--- src/rtl/fifo_ptr_ctrl.sv ---
// FIFO pointer/occupancy controller for an external storage array.
// Any DEPTH >= 2; sticky overflow/underflow flags; synchronous clear.
module fifo_ptr_ctrl #(
  parameter int DEPTH    = 4,
  parameter int AF_LEVEL = DEPTH - 1,
  parameter int AE_LEVEL = 1,
  localparam int PTR_W   = $clog2(DEPTH),
  localparam int CNT_W   = $clog2(DEPTH + 1)
) (
  input  logic             clk_i,
  input  logic             reset_i,
  input  logic             clear_i,
  input  logic             push_i,
  input  logic             pop_i,
  output logic             wr_en_o,
  output logic             rd_en_o,
  output logic [PTR_W-1:0] wr_ptr_o,
  output logic [PTR_W-1:0] rd_ptr_o,
  output logic [CNT_W-1:0] count_o,
  output logic             full_o,
  output logic             empty_o,
  output logic             almost_full_o,
  output logic             almost_empty_o,
  output logic             overflow_o,
  output logic             underflow_o
);

  localparam logic [PTR_W-1:0] PTR_LAST = PTR_W'(DEPTH - 1);
  localparam logic [CNT_W-1:0] CNT_FULL = CNT_W'(DEPTH);

  logic [PTR_W-1:0] wr_ptr_q, wr_ptr_d;
  logic [PTR_W-1:0] rd_ptr_q, rd_ptr_d;
  logic [CNT_W-1:0] count_q, count_d;
  logic             ovf_q, ovf_d;
  logic             udf_q, udf_d;
  logic             full, empty;

  assign full  = (count_q == CNT_FULL);
  assign empty = (count_q == '0);

  // A pop frees a slot in the same cycle, so push-while-full is legal then.
  assign rd_en_o = pop_i & ~empty & ~clear_i;
  assign wr_en_o = push_i & ~clear_i & (~full | rd_en_o);

  always_comb begin
    wr_ptr_d = wr_ptr_q;
    rd_ptr_d = rd_ptr_q;
    count_d  = count_q;
    ovf_d    = ovf_q | (push_i & ~wr_en_o & ~clear_i);
    udf_d    = udf_q | (pop_i & ~rd_en_o & ~clear_i);
    if (wr_en_o) begin
      wr_ptr_d = (wr_ptr_q == PTR_LAST) ? '0 : wr_ptr_q + PTR_W'(1);
    end
    if (rd_en_o) begin
      rd_ptr_d = (rd_ptr_q == PTR_LAST) ? '0 : rd_ptr_q + PTR_W'(1);
    end
    unique case ({wr_en_o, rd_en_o})
      2'b10:   count_d = count_q + CNT_W'(1);
      2'b01:   count_d = count_q - CNT_W'(1);
      default: count_d = count_q;
    endcase
    if (clear_i) begin
      wr_ptr_d = '0;
      rd_ptr_d = '0;
      count_d  = '0;
      ovf_d    = 1'b0;
      udf_d    = 1'b0;
    end
  end

  always_ff @(posedge clk_i or posedge reset_i) begin
    if (reset_i) begin
      wr_ptr_q <= '0;
      rd_ptr_q <= '0;
      count_q  <= '0;
      ovf_q    <= 1'b0;
      udf_q    <= 1'b0;
    end else begin
      wr_ptr_q <= wr_ptr_d;
      rd_ptr_q <= rd_ptr_d;
      count_q  <= count_d;
      ovf_q    <= ovf_d;
      udf_q    <= udf_d;
    end
  end

  assign wr_ptr_o       = wr_ptr_q;
  assign rd_ptr_o       = rd_ptr_q;
  assign count_o        = count_q;
  assign full_o         = full;
  assign empty_o        = empty;
  assign almost_full_o  = (32'(count_q) >= AF_LEVEL);
  assign almost_empty_o = (32'(count_q) <= AE_LEVEL);
  assign overflow_o     = ovf_q;
  assign underflow_o    = udf_q;

endmodule

--- config.mk ---
export PLATFORM = ihp-sg13g2
export DESIGN_NAME = fifo_ptr_ctrl
export DESIGN_NICKNAME = d
export VERILOG_FILES = /design/src/rtl/fifo_ptr_ctrl.sv
export SDC_FILE = /design/constraint.sdc
export NUM_CORES = 1
export LEC_CHECK = 0
export BUFFER_PORTS_ARGS = -buffer_cell sg13g2_buf_2
export CAP_MARGIN = 20
export CORE_AREA = 35 35 98 101
export CTS_BUF_LIST = sg13g2_buf_4
export CTS_CLUSTER_SIZE = 8
export DETAILED_ROUTE_END_ITERATION = 12
export DIE_AREA = 0 0 133 136
export GPL_ROUTABILITY_DRIVEN = 1
export PLACE_DENSITY = 0.46
export SYNTH_ARGS = -nofsm -noshare
export SYNTH_HDL_FRONTEND = slang
export SYNTH_SLANG_ARGS = --single-unit
--- constraint.sdc ---
create_clock -name clk_i -period 2.1 [get_ports clk_i]
set_clock_uncertainty 0.15 [all_clocks]
set_input_delay 0.105 -clock clk_i [delete_from_list [all_inputs] [get_ports clk_i]]
set_output_delay 0.105 -clock clk_i [all_outputs]
set_load 0.05 [all_outputs]
--- ihp-sg13g2_excerpts/config.mk ---
# From ihp-sg13g2/config.mk (excerpt)
# The design's config.mk overrides what is set with ?=.
export DONT_USE_CELLS += \
sg13g2_lgcp_1 \
sg13g2_sighold \
sg13g2_slgcp_1 \
sg13g2_dfrbp_2
export CORE_MARGIN ?= 17.5
export PLACE_DENSITY ?= 0.65
export MIN_ROUTING_LAYER    ?= Metal2
export MAX_ROUTING_LAYER    ?= Metal5
--- ihp-sg13g2_excerpts/tech.lef ---
# From ihp-sg13g2/lef/sg13g2_tech.lef (excerpt)
LAYER Metal2
  TYPE ROUTING ;
  DIRECTION VERTICAL ;
  PITCH 0.48 ;
  WIDTH 0.20 ;
END Metal2
LAYER Metal3
  TYPE ROUTING ;
  DIRECTION HORIZONTAL ;
  PITCH 0.42 ;
  WIDTH 0.20 ;
END Metal3
LAYER Metal4
  TYPE ROUTING ;
  DIRECTION VERTICAL ;
  PITCH 0.48 ;
  WIDTH 0.20 ;
END Metal4
LAYER Metal5
  TYPE ROUTING ;
  DIRECTION HORIZONTAL ;
  PITCH 0.42 ;
  WIDTH 0.20 ;
END Metal5
# From ihp-sg13g2/lef/sg13g2_stdcell.lef (excerpt)
SITE CoreSite
  CLASS CORE ;
  SIZE 0.48 BY 3.78 ;
END CoreSite
--- ihp-sg13g2_excerpts/setRC.tcl ---
# From ihp-sg13g2/setRC.tcl (excerpt)
# kohm/um and pF/um, for estimates until the routed wires are extracted.
set_layer_rc -layer Metal2 -resistance 2.53519E-03 -capacitance 1.69121E-04
set_layer_rc -layer Metal3 -resistance 1.54329E-03 -capacitance 1.82832E-04
set_layer_rc -layer Metal4 -resistance 6.31424E-04 -capacitance 1.66454E-04
set_layer_rc -layer Metal5 -resistance 6.84051E-04 -capacitance 8.57431E-05
set_wire_rc -signal -resistance 2.07259E-03 -capacitance 1.73072E-04
set_wire_rc -clock -resistance 2.48603E-03 -capacitance 1.44812E-04
--- ihp-sg13g2_excerpts/cells.lib ---
/* Parts of the Liberty data used for synthesis and timing (excerpt, values as in the source). It
   holds, for a selection of cell families, the type with the most instances after synthesis (run
   1). It also covers part of the worst setup path after synthesis (run 1). Delay tables are given
   for some arcs of that path. The other tables are samples, cut to their first index points. Other
   cells, attributes and tables are omitted. */
/* ihp-sg13g2/lib/sg13g2_stdcell_typ_1p20V_25C.lib */
library (sg13g2_stdcell_typ_1p20V_25C) {
  delay_model : table_lookup;
  capacitive_load_unit (1,pf);
  leakage_power_unit : "1pW";
  time_unit : "1ns";
  voltage_unit : "1V";
  nom_temperature : 25;
  nom_voltage : 1.2;
  operating_conditions (sg13g2_stdcell_typ_1p20V_25C) {
    process : 1;
    temperature : 25;
    voltage : 1.2;
  }
  lu_table_template (TIMING_DELAY_7x7ds1) {
    variable_1 : input_net_transition;
    variable_2 : total_output_net_capacitance;
  }
  power_lut_template (passive_POWER_7x1ds1) {
    variable_1 : input_transition_time;
  }
  cell (sg13g2_a21oi_1) {
    area : 9.072;
    cell_leakage_power : 114.477;
    pin (Y) {
      direction : "output";
      function : "!((A1*A2)+B1)";
    }
    pin (A1) {
      direction : "input";
      capacitance : 0.00301392;
      rise_capacitance : 0.00298592;
      fall_capacitance : 0.00304192;
    }
    pin (A2) {
      direction : "input";
      capacitance : 0.00304949;
      rise_capacitance : 0.00309582;
      fall_capacitance : 0.00300316;
    }
    pin (B1) {
      direction : "input";
      capacitance : 0.00287829;
      rise_capacitance : 0.0029488;
      fall_capacitance : 0.00280779;
    }
  }
  cell (sg13g2_and2_1) {
    area : 9.072;
    pin (X) {
      direction : "output";
      function : "(A*B)";
      timing () {
        related_pin : "B";
        timing_sense : positive_unate;
        timing_type : combinational;
        cell_fall (TIMING_DELAY_7x7ds1) {
          index_1 ("0.0186, 0.0966, 0.174, 0.3294, 0.6408, 1.263, 2.5074");
          index_2 ("0.001, 0.0234, 0.039, 0.0648, 0.108, 0.18, 0.3");
          values ( \
            "0.0614448, 0.117965, 0.153018, 0.210706, 0.306659, 0.466508, 0.732921", \
            "0.0973659, 0.155017, 0.190214, 0.247848, 0.344, 0.503835, 0.770086", \
            "0.120862, 0.179861, 0.215178, 0.272913, 0.36892, 0.528953, 0.795142", \
            "0.154212, 0.216689, 0.252002, 0.309939, 0.406068, 0.566132, 0.832455", \
            "0.199945, 0.269128, 0.304506, 0.362277, 0.458214, 0.618285, 0.88465", \
            "0.256306, 0.336777, 0.373573, 0.431159, 0.526749, 0.68673, 0.952606", \
            "0.325908, 0.424188, 0.463893, 0.524454, 0.62005, 0.77953, 1.04597" \
          );
        }
      }
    }
    pin (A) {
      direction : "input";
      capacitance : 0.00254256;
      rise_capacitance : 0.00254437;
      fall_capacitance : 0.00254074;
    }
    pin (B) {
      direction : "input";
      capacitance : 0.00253612;
      rise_capacitance : 0.0025895;
      fall_capacitance : 0.00248274;
    }
  }
  cell (sg13g2_buf_16) {
    area : 45.36;
    pin (X) {
      direction : "output";
      function : "A";
      timing () {
        related_pin : "A";
        timing_sense : positive_unate;
        timing_type : combinational;
        cell_fall (TIMING_DELAY_7x7ds1) {
          index_1 ("0.0186, 0.0966, 0.174, 0.3294, 0.6408, 1.263, 2.5074");
          index_2 ("0.001, 0.3744, 0.624, 1.0368, 1.728, 2.88, 4.8");
          values ( \
            "0.0631229, 0.12956, 0.165312, 0.223308, 0.320019, 0.480939, 0.749005", \
            "0.100157, 0.167888, 0.203552, 0.261638, 0.358405, 0.519348, 0.78702", \
            "0.124746, 0.194519, 0.230303, 0.288416, 0.385101, 0.546034, 0.813954", \
            "0.160312, 0.234926, 0.270804, 0.328902, 0.425571, 0.586231, 0.854067", \
            "0.208986, 0.292811, 0.329244, 0.386726, 0.482565, 0.643289, 0.910704", \
            "0.26891, 0.367907, 0.406347, 0.464199, 0.560185, 0.719694, 0.985989", \
            "0.346639, 0.465055, 0.50836, 0.569306, 0.66554, 0.826143, 1.0922" \
          );
        }
      }
    }
    pin (A) {
      direction : "input";
      capacitance : 0.0170499;
      rise_capacitance : 0.0173358;
      fall_capacitance : 0.016764;
    }
  }
  cell (sg13g2_dfrbpq_1) {
    area : 48.9888;
    cell_leakage_power : 510.516;
    pin (Q) {
      direction : "output";
      function : "IQ";
      timing () {
        related_pin : "CLK";
        timing_sense : non_unate;
        timing_type : rising_edge;
        cell_fall (TIMING_DELAY_7x7ds1) {
          index_1 ("0.0186, 0.0966, 0.174, 0.3294, 0.6408, 1.263, 2.5074");
          index_2 ("0.001, 0.0234, 0.039, 0.0648, 0.108, 0.18, 0.3");
          values ( \
            "0.154285, 0.209118, 0.243731, 0.300859, 0.396453, 0.555453, 0.820278", \
            "0.191894, 0.246853, 0.281603, 0.338701, 0.434144, 0.593605, 0.857955", \
            "0.217177, 0.272107, 0.306819, 0.363899, 0.459339, 0.618299, 0.883161", \
            "0.253708, 0.308658, 0.343414, 0.400468, 0.495945, 0.654813, 0.919667", \
            "0.304544, 0.359502, 0.394272, 0.451322, 0.546755, 0.705678, 0.97054", \
            "0.373717, 0.428682, 0.463415, 0.520528, 0.615938, 0.774976, 1.03977", \
            "0.460282, 0.51517, 0.549932, 0.607023, 0.702482, 0.861511, 1.12629" \
          );
        }
      }
    }
    pin (CLK) {
      direction : "input";
      capacitance : 0.00276968;
      rise_capacitance : 0.00296935;
      fall_capacitance : 0.00253673;
      internal_power () {
        rise_power (passive_POWER_7x1ds1) {
          index_1 ("0.0186, 0.0966");
          values ( \
            "0.0110468, 0.0106605" \
          );
        }
      }
    }
    pin (D) {
      direction : "input";
      capacitance : 0.00141962;
      rise_capacitance : 0.00140953;
      fall_capacitance : 0.00142972;
    }
    pin (RESET_B) {
      direction : "input";
      capacitance : 0.00508666;
      rise_capacitance : 0.00509659;
      fall_capacitance : 0.00507838;
    }
    ff (IQ,IQN) {
      clear : "RESET_B'";
      clocked_on : "CLK";
      next_state : "D";
    }
  }
  cell (sg13g2_inv_1) {
    area : 5.4432;
    cell_leakage_power : 63.0032;
    pin (Y) {
      direction : "output";
      function : "!(A)";
    }
    pin (A) {
      direction : "input";
      capacitance : 0.00286745;
      rise_capacitance : 0.0029192;
      fall_capacitance : 0.00281571;
    }
  }
  cell (sg13g2_nor2b_1) {
    area : 9.072;
    cell_leakage_power : 130.258;
    pin (Y) {
      direction : "output";
      function : "!(A+!B_N)";
    }
    pin (A) {
      direction : "input";
      capacitance : 0.00292348;
      rise_capacitance : 0.00299738;
      fall_capacitance : 0.00284958;
    }
    pin (B_N) {
      direction : "input";
      capacitance : 0.00226593;
      rise_capacitance : 0.00229613;
      fall_capacitance : 0.00223574;
    }
  }
}
The excerpt's cells in the synthesized netlist (run 1):

Instances and area
* dfrbpq_1: number 9, area 440.9 um^2
* nor2b_1: number 6, area 54.4 um^2
* inv_1: number 6, area 32.7 um^2
* a21oi_1: number 5, area 45.4 um^2
* and2_1: number 3, area 27.2 um^2
* buf_16: number 2, area 90.7 um^2
* types not in the excerpt (17): number 41, area 446.3 um^2
* all cells: number 72, area 1137.6 um^2

Worst setup path after synthesis (run 1), arc by arc:

OpenSTA, ideal clock, no wires.

* kind: flip-flop to output port
* clock arrival at the launching flip-flop: 0.0000 ns

Arcs
* dfrbpq_1: pins CLK -> Q, edges rise -> fall, input transition 0.0000 ns, load 0.0668 pF, cell delay 0.2962 ns, arrival at the output 0.2962 ns
* buf_16: pins A -> X, edges fall -> fall, input transition 0.2079 ns, load 0.0320 pF, cell delay 0.1384 ns, arrival at the output 0.4346 ns
* nor3_2: pins A -> Y, edges fall -> rise, input transition 0.0299 ns, load 0.0650 pF, cell delay 0.3584 ns, arrival at the output 0.7930 ns
* nor2b_2: pins A -> Y, edges rise -> fall, input transition 0.4350 ns, load 0.0075 pF, cell delay 0.0911 ns, arrival at the output 0.8841 ns
* and2_1: pins B -> X, edges fall -> fall, input transition 0.0773 ns, load 0.0500 pF, cell delay 0.2056 ns, arrival at the output 1.0896 ns

* data arrival time: 1.0896 ns
* data required time: 1.8450 ns
* slack: 0.7554 ns

==> results of run 1 <==
[cells in the final DEF (no fill, tap or decap), drive strengths merged, types with 5 or more instances in the layout]
master  synthesis  layout
buf             6      29
dfrbpq          9       9
inv             6       7
nor2            7       7
nor2b           7       7
o21ai           5       5
a21oi           5       5
nand2b          5       5
[kinds of logic (layout without fill, tap and decap cells)]
| group | Yosys count | count (layout) | share of synthesized area [%] |
|---|---|---|---|
| simple gates | 32 | 32 | 26.95 |
| flops | 9 | 9 | 38.76 |
| compound gates | 16 | 16 | 15.15 |
| mux | 3 | 3 | 4.785 |
| buf+inv | 12 | 37 | 14.35 |
[power groups by stage]
stage               registers (mW)  clock network (mW)  logic (mW)
floorplan                    0.263                   0      0.0482
global placement             0.250                   0      0.0752
detailed placement           0.250                   0      0.0753
CTS                          0.247              0.0972      0.0767
global route                 0.248               0.106      0.0807
finish                       0.247              0.0943      0.0745
[through the flow]
step | instances | area [sq um] | power, mW | hold WS [ns] | setup slack, ns
global placement | 92 | 1230 | 0.3247 | 0.1274 | 1.015
CTS | 97 | 1295 | 0.4209 | 0.05086 | 0.8290
global route | 97 | 1295 | 0.4340 | 0.05825 | 0.7398
floorplan | 72 | 1138 | 0.3116 | 0.08730 | 0.7553
detailed placement | 92 | 1230 | 0.3250 | 0.1273 | 1.005
finish | 97 | 1295 | 0.4157 | 0.04815 | 0.8476
[layout make-up]
class	count	area, sq um
clock inverters	1	5.443
fillers	272	2508
flip-flops and latches	9	440.9
inverters	6	32.66
repair buffers	27	239.5
clock buffers	3	43.55
multi-input cells	51	533.4
[sequential cells by signal, indices dropped and copies added, names as in the netlist]
signal and flops:
count_o 3, rd_ptr_o 2, wr_ptr_o 2, overflow_o 1
underflow_o 1
[routing by layer]
metal	global-route usage, %	wire (um)	part of all wire (%)
Metal2	4.564	1326	51
Metal3	3.420	1269	49
Metal5	0	0	0
Metal4	0	19	0.73
[worst max-delay path, stage by stage (launching register included)]
cell and delay (ns):
dfrbpq_1 0.19, buf_1 0.15, nor3_2 0.21, nor2b_2 0.07, and2_1 0.08, buf_2 0.13
[worst min-delay path by stage]
stage | slack, ns | cells past startpoint | to | from
floorplan | 0.09 | 3 | count_o[2]$_DFFE_PP0P_ | clear_i
global placement | 0.13 | 2 | underflow_o$_DFF_PP0_ | underflow_o$_DFF_PP0_
detailed placement | 0.13 | 2 | underflow_o$_DFF_PP0_ | underflow_o$_DFF_PP0_
CTS | 0.05 | 2 | wr_ptr_o[0]$_DFFE_PP0P_ | reset_i
global route | 0.06 | 2 | wr_ptr_o[0]$_DFFE_PP0P_ | reset_i
finish | 0.05 | 2 | overflow_o$_DFF_PP0_ | reset_i
[repair_timing]
item / 4_1_cts / 5_1_grt
hold buffers: 1 / 0
setup buffers: 0 / 0
hold endpoints to repair: 3 / 0
==> impl_metrics.env, run 1 <==
export IMPL_grt_pass1_wl_mm=3.772
export IMPL_die_area_sq_um=18090
export IMPL_synth_nets=77
export IMPL_drc=0
export IMPL_synthToLayoutAreaGrowth_pct=13.88
export IMPL_clkSinkCount=9
export IMPL_cts_buffers=3
export IMPL_grt_max_degree=9
export IMPL_start_kind="register"
export IMPL_rsz0062_at_grt="false"
export IMPL_yosysMostFrequentCell="dfrbpq_1"
export IMPL_die_h_um=136
export IMPL_synth_seq_cells=9
export IMPL_swShare_pct=22.18
export IMPL_nNetsFinal=103
export IMPL_drv_cap=0
export IMPL_wirelength_mm=2.615
export IMPL_drt_initial_drc_count=25
export IMPL_max_freq_mhz=798.5
export IMPL_grt_util_all_layers_pct=1.965
export IMPL_grt_pass1_vias=530
export IMPL_worstSetupEndpoint="rd_en_o"
export IMPL_peakVddDrop_mv=1.616
export IMPL_worst_pin_slew_ns=0.1858
export IMPL_critPathRequiredTime_ns=1.85
export IMPL_antenna_found_initial=0
export IMPL_cts_tree="done"
export IMPL_avgSynthCellArea_sq_um=15.80
export IMPL_yosys_area_top_type="dfrbpq_1"
export IMPL_power_frac_clock_pct=22.7
export IMPL_utilization_pct=34.06
export IMPL_io_pin_count=20
export IMPL_worstSetupEndpointType="primary output"
export IMPL_root_buffer="buf_4"
export IMPL_synthTopCellsByArea="dfrbpq_1, buf_16, mux2_1"
export IMPL_ys_top_cells_by_count="dfrbpq_1, inv_1, nor2_1, nor2b_1"
export IMPL_clk_pin_slew_ns=0.04
export IMPL_well_tap_count=0
export IMPL_critical_path_class="reg -> out"
export IMPL_num_antenna_cells=0
export IMPL_hold_violations=0
export IMPL_layout_min_cycle_time_ns=1.252
export IMPL_yosys_warnings=1
export IMPL_cp_startpoint="count_o[1]$_DFFE_PP0P_"
export IMPL_synthDominantCellAreaShare_pct=38.76
export IMPL_p_leak_nw=158.4
export IMPL_clock_path_buffers=2
export IMPL_setup_viol=0
export IMPL_first_pass_iters=4
export IMPL_max_slew_margin_rel_pct=92.59
export IMPL_clk_latency_ns=0.17
export IMPL_p_switching_mw=0.09219
export IMPL_fin_tns_setup_ns=0
export IMPL_r2r_end="count_o[2]$_DFFE_PP0P_"
export IMPL_ff2ff_path_depth=3
export IMPL_num_vias=539
export IMPL_slew_violations=0
export IMPL_synthDistinctLibCells=23
export IMPL_crit_arrival_ns=1.00
export IMPL_synthCells=72
export IMPL_io_buffers=19
export IMPL_initial_core_util_pct=29.91
export IMPL_num_rows=16
export IMPL_syn_area_sq_um=1138
export IMPL_cts_resized=0
export IMPL_wl_per_cell_um=26.96
export IMPL_seq_area_frac_synth_pct=38.76
export IMPL_htreeDepth=1
export IMPL_path_max_fanout=8
export IMPL_ant_nets=0
export IMPL_rr_startpoint="count_o[0]$_DFFE_PP0P_"
export IMPL_fin_crit_sh_pct=59.64
export IMPL_overflow=0
export IMPL_p_int_mw=0.3233
export IMPL_power_frac_seq_pct=59.4
export IMPL_power_frac_comb_pct=17.9
export IMPL_hp_class="in -> async"
export IMPL_drive_gt1_share_pct=26.80
export IMPL_gp_congestion=0.4718
export IMPL_hpwl_mm=2.168
export IMPL_powerDensity_nw_per_um2=320.9
export IMPL_vias_per_cell=5.557
export IMPL_drv_fanout=0
export IMPL_coreArea_sq_um=3803
export IMPL_synth_ff_type="dfrbpq_1"
export IMPL_dieWidth_um=133
export IMPL_r2r_setup_slack_ns=1.01
export IMPL_status="finished clean"
No activity file was read; power rests on OpenSTA's default activity.
==> run 2, diff against run 1 <==
--- a/config.mk
+++ b/config.mk
@@ -13,7 +13,7 @@
 export DETAILED_ROUTE_END_ITERATION = 12
 export DIE_AREA = 0 0 133 136
 export GPL_ROUTABILITY_DRIVEN = 1
-export PLACE_DENSITY = 0.46
+export PLACE_DENSITY = 0.48
 export SYNTH_ARGS = -nofsm -noshare
 export SYNTH_HDL_FRONTEND = slang
 export SYNTH_SLANG_ARGS = --single-unit
==> constraint.sdc (replaced) <==
create_clock -name clk_i -period 1.03 [get_ports clk_i]
set_clock_uncertainty 0.15 [all_clocks]
set_input_delay 0.0515 -clock clk_i [delete_from_list [all_inputs] [get_ports clk_i]]
set_output_delay 0.0515 -clock clk_i [all_outputs]
set_load 0.05 [all_outputs]
==> run 2 against run 1 <==
Clock-buffer cell count unchanged; critical endpoint is now wr_en_o; non-clock buffer count up 8; highest routed layer unchanged; sequential share of layout area down 2.4 points; register-to-register slack worse by 0.94 ns; wire length up 1.5%; power up 110%.
==> impl_metrics.env, run 2 (synthesis gave the netlist of run 1 again) <==
export IMPL_status="finished clean"
export IMPL_ant_nets=0
export IMPL_p_int_mw=0.6696
export IMPL_htreeDepth=1
export IMPL_peakVddDrop_mv=1.781
export IMPL_cts_tree="done"
export IMPL_hp_class="in -> async"
export IMPL_nNetsFinal=111
export IMPL_mostFrequentLayoutCell="buf_2"
export IMPL_synthToLayoutAreaGrowth_pct=24.08
export IMPL_setup_viol=0
export IMPL_io_buffers=19
export IMPL_layout_min_cycle_time_ns=0.9790
export IMPL_max_slew_margin_rel_pct=95.22
export IMPL_grt_max_degree=9
export IMPL_wl_per_cell_um=25.29
export IMPL_initial_core_util_pct=29.91
export IMPL_first_pass_iters=4
export IMPL_fin_area_sq_um=1412
export IMPL_num_rows=16
export IMPL_worstSetupEndpointType="primary output"
export IMPL_cpPeakStageDelay_ns=0.22
export IMPL_gp_congestion=0.4720
export IMPL_final_cell_mix="buf_2, buf_1, inv_1, nor2_1, dfrbpq_1"
export IMPL_critPathRequiredTime_ns=0.83
export IMPL_num_antenna_cells=0
export IMPL_start_kind="register"
export IMPL_ff2ff_path_depth=5
export IMPL_die_area_sq_um=18090
export IMPL_powerDensity_nw_per_um2=604.4
export IMPL_power_frac_comb_pct=19.1
export IMPL_p_switching_mw=0.1834
export IMPL_slew_violations=0
export IMPL_antenna_found_initial=0
export IMPL_dieWidth_um=133
export IMPL_worst_pin_slew_ns=0.1199
export IMPL_dpl_worst_slack_ns=0.07613
export IMPL_max_freq_mhz=1021
export IMPL_vias_per_cell=5.571
export IMPL_power_mw=0.8531
export IMPL_grt_util_all_layers_pct=1.932
export IMPL_r2r_end="rd_ptr_o[1]$_DFFE_PP0P_"
export IMPL_dpl_instance_area_sq_um=1265
export IMPL_die_h_um=136
export IMPL_rr_startpoint="count_o[1]$_DFFE_PP0P_"
export IMPL_fin_tns_setup_ns=0
export IMPL_largest_reg_flops=3
export IMPL_hold_violations=0
export IMPL_clock_path_buffers=2
export IMPL_swShare_pct=21.50
export IMPL_rsz0062_at_grt="false"
export IMPL_cp_slowest_cell="dfrbpq_2"
export IMPL_drv_cap=0
export IMPL_io_pin_count=20
export IMPL_postLayoutSetupSlackWorst_ns=0.05103
export IMPL_p_leak_nw=153.9
export IMPL_clk_pin_slew_ns=0.04
export IMPL_drc=0
export IMPL_crit_arrival_ns=0.78
export IMPL_grt_pass1_vias=615
export IMPL_critical_path_class="reg -> out"
export IMPL_overflow=0
export IMPL_root_buffer="buf_4"
export IMPL_num_vias=585
export IMPL_cp_cell_sequence="nor2b_2, a21oi_2, and2_1, buf_4"
export IMPL_hold_ws_ns=0.003790
export IMPL_power_frac_clock_pct=21.6
export IMPL_drv_fanout=0
export IMPL_clkSinkCount=9
export IMPL_coreArea_sq_um=3803
export IMPL_well_tap_count=0
export IMPL_drt_initial_drc_count=14
export IMPL_cts_buffers=3
export IMPL_drive_gt1_share_pct=34.29
export IMPL_fin_crit_sh_pct=95.05
export IMPL_clk_latency_ns=0.16
export IMPL_grt_pass1_wl_mm=3.859
export IMPL_hpwl_mm=2.274
export IMPL_wirelength_mm=2.655
export IMPL_power_frac_seq_pct=59.3
export IMPL_r2r_setup_slack_ns=0.07
export IMPL_path_max_fanout=4
run 2: changes by cell type in the layout (fill, tap and decap cells not counted), moves of 2 or more:
cell / before / now
buf_8: 0 / 2
dfrbpq_1: 9 / 6
dfrbpq_2: 0 / 3
buf_1: 7 / 10
buf_2: 19 / 21
run 2: worst max path at each step:
stage / start / endpoint / slack [ns]
finish: count_o[2]$_DFFE_PP0P_ / wr_en_o / 0.05
global route: count_o[2]$_DFFE_PP0P_ / wr_en_o / 0.003
CTS: count_o[2]$_DFFE_PP0P_ / full_o / -0.03
detailed placement: count_o[2]$_DFFE_PP0P_ / count_o[2]$_DFFE_PP0P_ / 0.08
global placement: count_o[0]$_DFFE_PP0P_ / count_o[1]$_DFFE_PP0P_ / 0.09
floorplan: count_o[0]$_DFFE_PP0P_ / rd_ptr_o[0]$_DFFE_PP0P_ / -0.18
run 2: area by class of cell:
class | count | area (sq um)
repair buffers | 35 | 341.1
inverters | 6 | 32.66
clock buffers | 3 | 43.55
multi-input cells | 51 | 542.5
flip-flops and latches | 9 | 446.3
fillers | 267 | 2391
clock inverters | 1 | 5.443
run 2: routing by layer:
metal   up-vias  GRT usage, %  wire length [um]
Metal1      314             -                 -
Metal2      267         4.310              1306
Metal3        4         3.498              1338
Metal4        0             0                10
Metal5        -             0                 0
run 2: stage by stage:
step                      instances  utilization, %
final                           105           37.12
after global placement           96           33.25
after floorplan                  72               -
after CTS                       103           35.83
after detailed placement         96           33.25
after global routing            105           37.12
run 2: repair_timing:
| item | CTS | global route |
|---|---|---|
| pin swaps | 1 | 0 |
| resized for setup | 4 | 6 |
| hold endpoints to repair | 1 | 0 |
| hold buffers | 1 | 0 |
| setup buffers | 2 | 2 |
| setup endpoints to repair | 3 | 3 |
run 2: worst max-delay path, delay by kind of cell, from the launching register on:
family                 cells  cell delay [ns]
buffers and inverters      1             0.10
AO/OA/AOI/OAI              1             0.08
flip-flops                 1             0.22
AND/OR/NAND/NOR            2             0.22
run 2: power groups by stage:
stage | Sequential, mW | Clock, mW | Combinational, mW
after floorplan | 0.539 | 0 | 0.0981
after global placement | 0.513 | 0 | 0.155
after detailed placement | 0.513 | 0 | 0.156
after CTS | 0.508 | 0.192 | 0.163
after global routing | 0.508 | 0.198 | 0.176
final | 0.506 | 0.184 | 0.163
==> run 3, diff against run 2 <==
==> constraint.sdc (replaced) <==
create_clock -name clk_i -period 0.9 [get_ports clk_i]
set_clock_uncertainty 0.15 [all_clocks]
set_input_delay 0.045 -clock clk_i [delete_from_list [all_inputs] [get_ports clk_i]]
set_output_delay 0.045 -clock clk_i [all_outputs]
set_load 0.05 [all_outputs]
==> run 3 against run 2 <==
The run now ends with negative setup slack unresolved; sequential share of layout area down 4.6 points; combinational power increased by 44%; clock-buffer cell count unchanged; worst setup slack got worse by 0.13 ns; global-route usage is 0.24 points higher; critical endpoint unchanged.
==> impl_metrics.env, run 3 (synthesis gave the netlist of run 1 again) <==
export IMPL_status="finished, violations left"
export IMPL_violations="negative setup slack"
export IMPL_critPathBufInv=1
export IMPL_powerDensity_nw_per_um2=625.4
export IMPL_ant_nets=0
export IMPL_dieWidth_um=133
export IMPL_cp_top_family="simple AND/OR/NAND/NOR gates"
export IMPL_drv_fanout=0
export IMPL_drt_initial_drc_count=18
export IMPL_grt_util_all_layers_pct=2.175
export IMPL_largest_reg_flops=3
export IMPL_cpPeakStageDelay_ns=0.21
export IMPL_mostFrequentLayoutCell="buf_2"
export IMPL_die_h_um=136
export IMPL_synthToLayoutAreaGrowth_pct=45.61
export IMPL_cts_buffers=3
export IMPL_hold_violations=0
export IMPL_layout_min_cycle_time_ns=0.9769
export IMPL_worst_pin_slew_ns=0.1410
export IMPL_path_max_fanout=4
export IMPL_htreeDepth=1
export IMPL_fin_area_sq_um=1657
export IMPL_io_buffers=19
export IMPL_gp_congestion=0.4685
export IMPL_post_place_cells=98
export IMPL_grt_pass1_wl_mm=4.269
export IMPL_ff2ff_path_depth=5
export IMPL_utilization_pct=43.56
export IMPL_grt_max_degree=9
export IMPL_clock_path_buffers=2
export IMPL_wl_per_cell_um=24.59
export IMPL_coreArea_sq_um=3803
export IMPL_die_area_sq_um=18090
export IMPL_dpl_instance_area_sq_um=1323
export IMPL_clk_latency_ns=0.17
export IMPL_worstSetupEndpointType="primary output"
export IMPL_num_vias=582
export IMPL_slew_violations=0
export IMPL_drive_gt1_share_pct=40.52
export IMPL_rsz0062_at_grt="true"
export IMPL_hpwl_mm=2.115
export IMPL_drc=0
export IMPL_hp_class="in -> async"
export IMPL_final_cells=116
export IMPL_num_antenna_cells=0
export IMPL_critical_path_class="reg -> out"
export IMPL_cp_cell_sequence="nor2b_2, a21oi_2, and2_2, buf_8"
export IMPL_grt_pass1_vias=637
export IMPL_well_tap_count=0
export IMPL_drv_cap=0
export IMPL_dpl_worst_slack_ns=0.001878
export IMPL_fin_crit_sh_pct=108.5
export IMPL_antenna_found_initial=0
export IMPL_cts_tree="done"
export IMPL_peakVddDrop_mv=2.089
export IMPL_num_rows=16
export IMPL_critPathRequiredTime_ns=0.70
export IMPL_postLayoutSetupSlackWorst_ns=-0.07690
export IMPL_initial_core_util_pct=29.91
export IMPL_clkSinkCount=9
export IMPL_cp_depth=4
export IMPL_io_pin_count=20
export IMPL_vias_per_cell=5.017
export IMPL_first_pass_iters=2
export IMPL_setup_viol=9
export IMPL_cp_slowest_cell="dfrbpq_2"
export IMPL_overflow=0
export IMPL_root_buffer="buf_4"
export IMPL_max_freq_mhz=1024
export IMPL_final_cell_mix="buf_2, buf_1, buf_8, inv_1"
export IMPL_nNetsFinal=122
export IMPL_clk_pin_slew_ns=0.04
export IMPL_crit_arrival_ns=0.78
export IMPL_start_kind="register"
export IMPL_max_slew_margin_rel_pct=94.38
export IMPL_p_leak_nw=147.0
export IMPL_wirelength_mm=2.852
==> run 3: cell count changes in the layout (fill, tap and decap cells not counted), sizes merged <==
cell,previous run,this run
buf,37,45
dlygate4sd3,1,4
==> run 3: final cells by class <==
type                            count  area [sq um]
Clock buffer                        3         43.55
Clock inverter                      1         5.443
Fill cell                         241          2146
Inverter                            6         32.66
Multi-Input combinational cell     51         562.5
Sequential cell                     9         448.2
Timing Repair Buffer               46         564.3
==> run 3: path summary, 6_finish.rpt <==
check | from | to | slack (ns)
min in group clk_i | push_i | count_o[2]$_DFFE_PP0P_ | 0.01
setup / recovery | count_o[2]$_DFFE_PP0P_ | wr_en_o | -0.08
setup reg to reg | count_o[0]$_DFFE_PP0P_ | count_o[0]$_DFFE_PP0P_ | -0.06
max in group asynchronous | reset_i | count_o[0]$_DFFE_PP0P_ | 0.43
hold reg to reg | underflow_o$_DFF_PP0_ | underflow_o$_DFF_PP0_ | 0.14
hold / removal | reset_i | wr_ptr_o[0]$_DFFE_PP0P_ | 0.007
==> run 3: repair_timing <==
action                                 in CTS  in global routing
pin swaps                                   5                  5
endpoints found under the hold margin       2                  0
resized for setup                          20                  5
setup buffers                              10                  1
setup endpoints to repair                   6                 15
hold buffers                                4                  0
gates cloned                                0                  0
==> run 3: per-layer routing <==
metal	routed length, um	track usage, %	up-vias
Metal1	-	-	338
Metal4	0	0	0
Metal5	0	0	-
Metal3	1357	3.869	0
Metal2	1495	4.944	244
==> run 3: report_power, final <==
part	switching, mW	total, mW	internal, mW
clock	0.0967	0.222	0.126
sequential	0.0108	0.579	0.568
combinational	0.125	0.235	0.110
==> run 3: through the flow <==
step	TNS (ns)	total power [mW]	hold slack, ns
2_1_floorplan	-1.345	0.7330	0.02728
3_3_place_gp	0	0.7785	0.09497
3_5_place_dp	0	0.7788	0.09681
4_1_cts	-0.5395	1.050	0.007809
5_1_grt	-0.9515	1.078	0.01865
6_report	-0.3998	1.036	0.007114
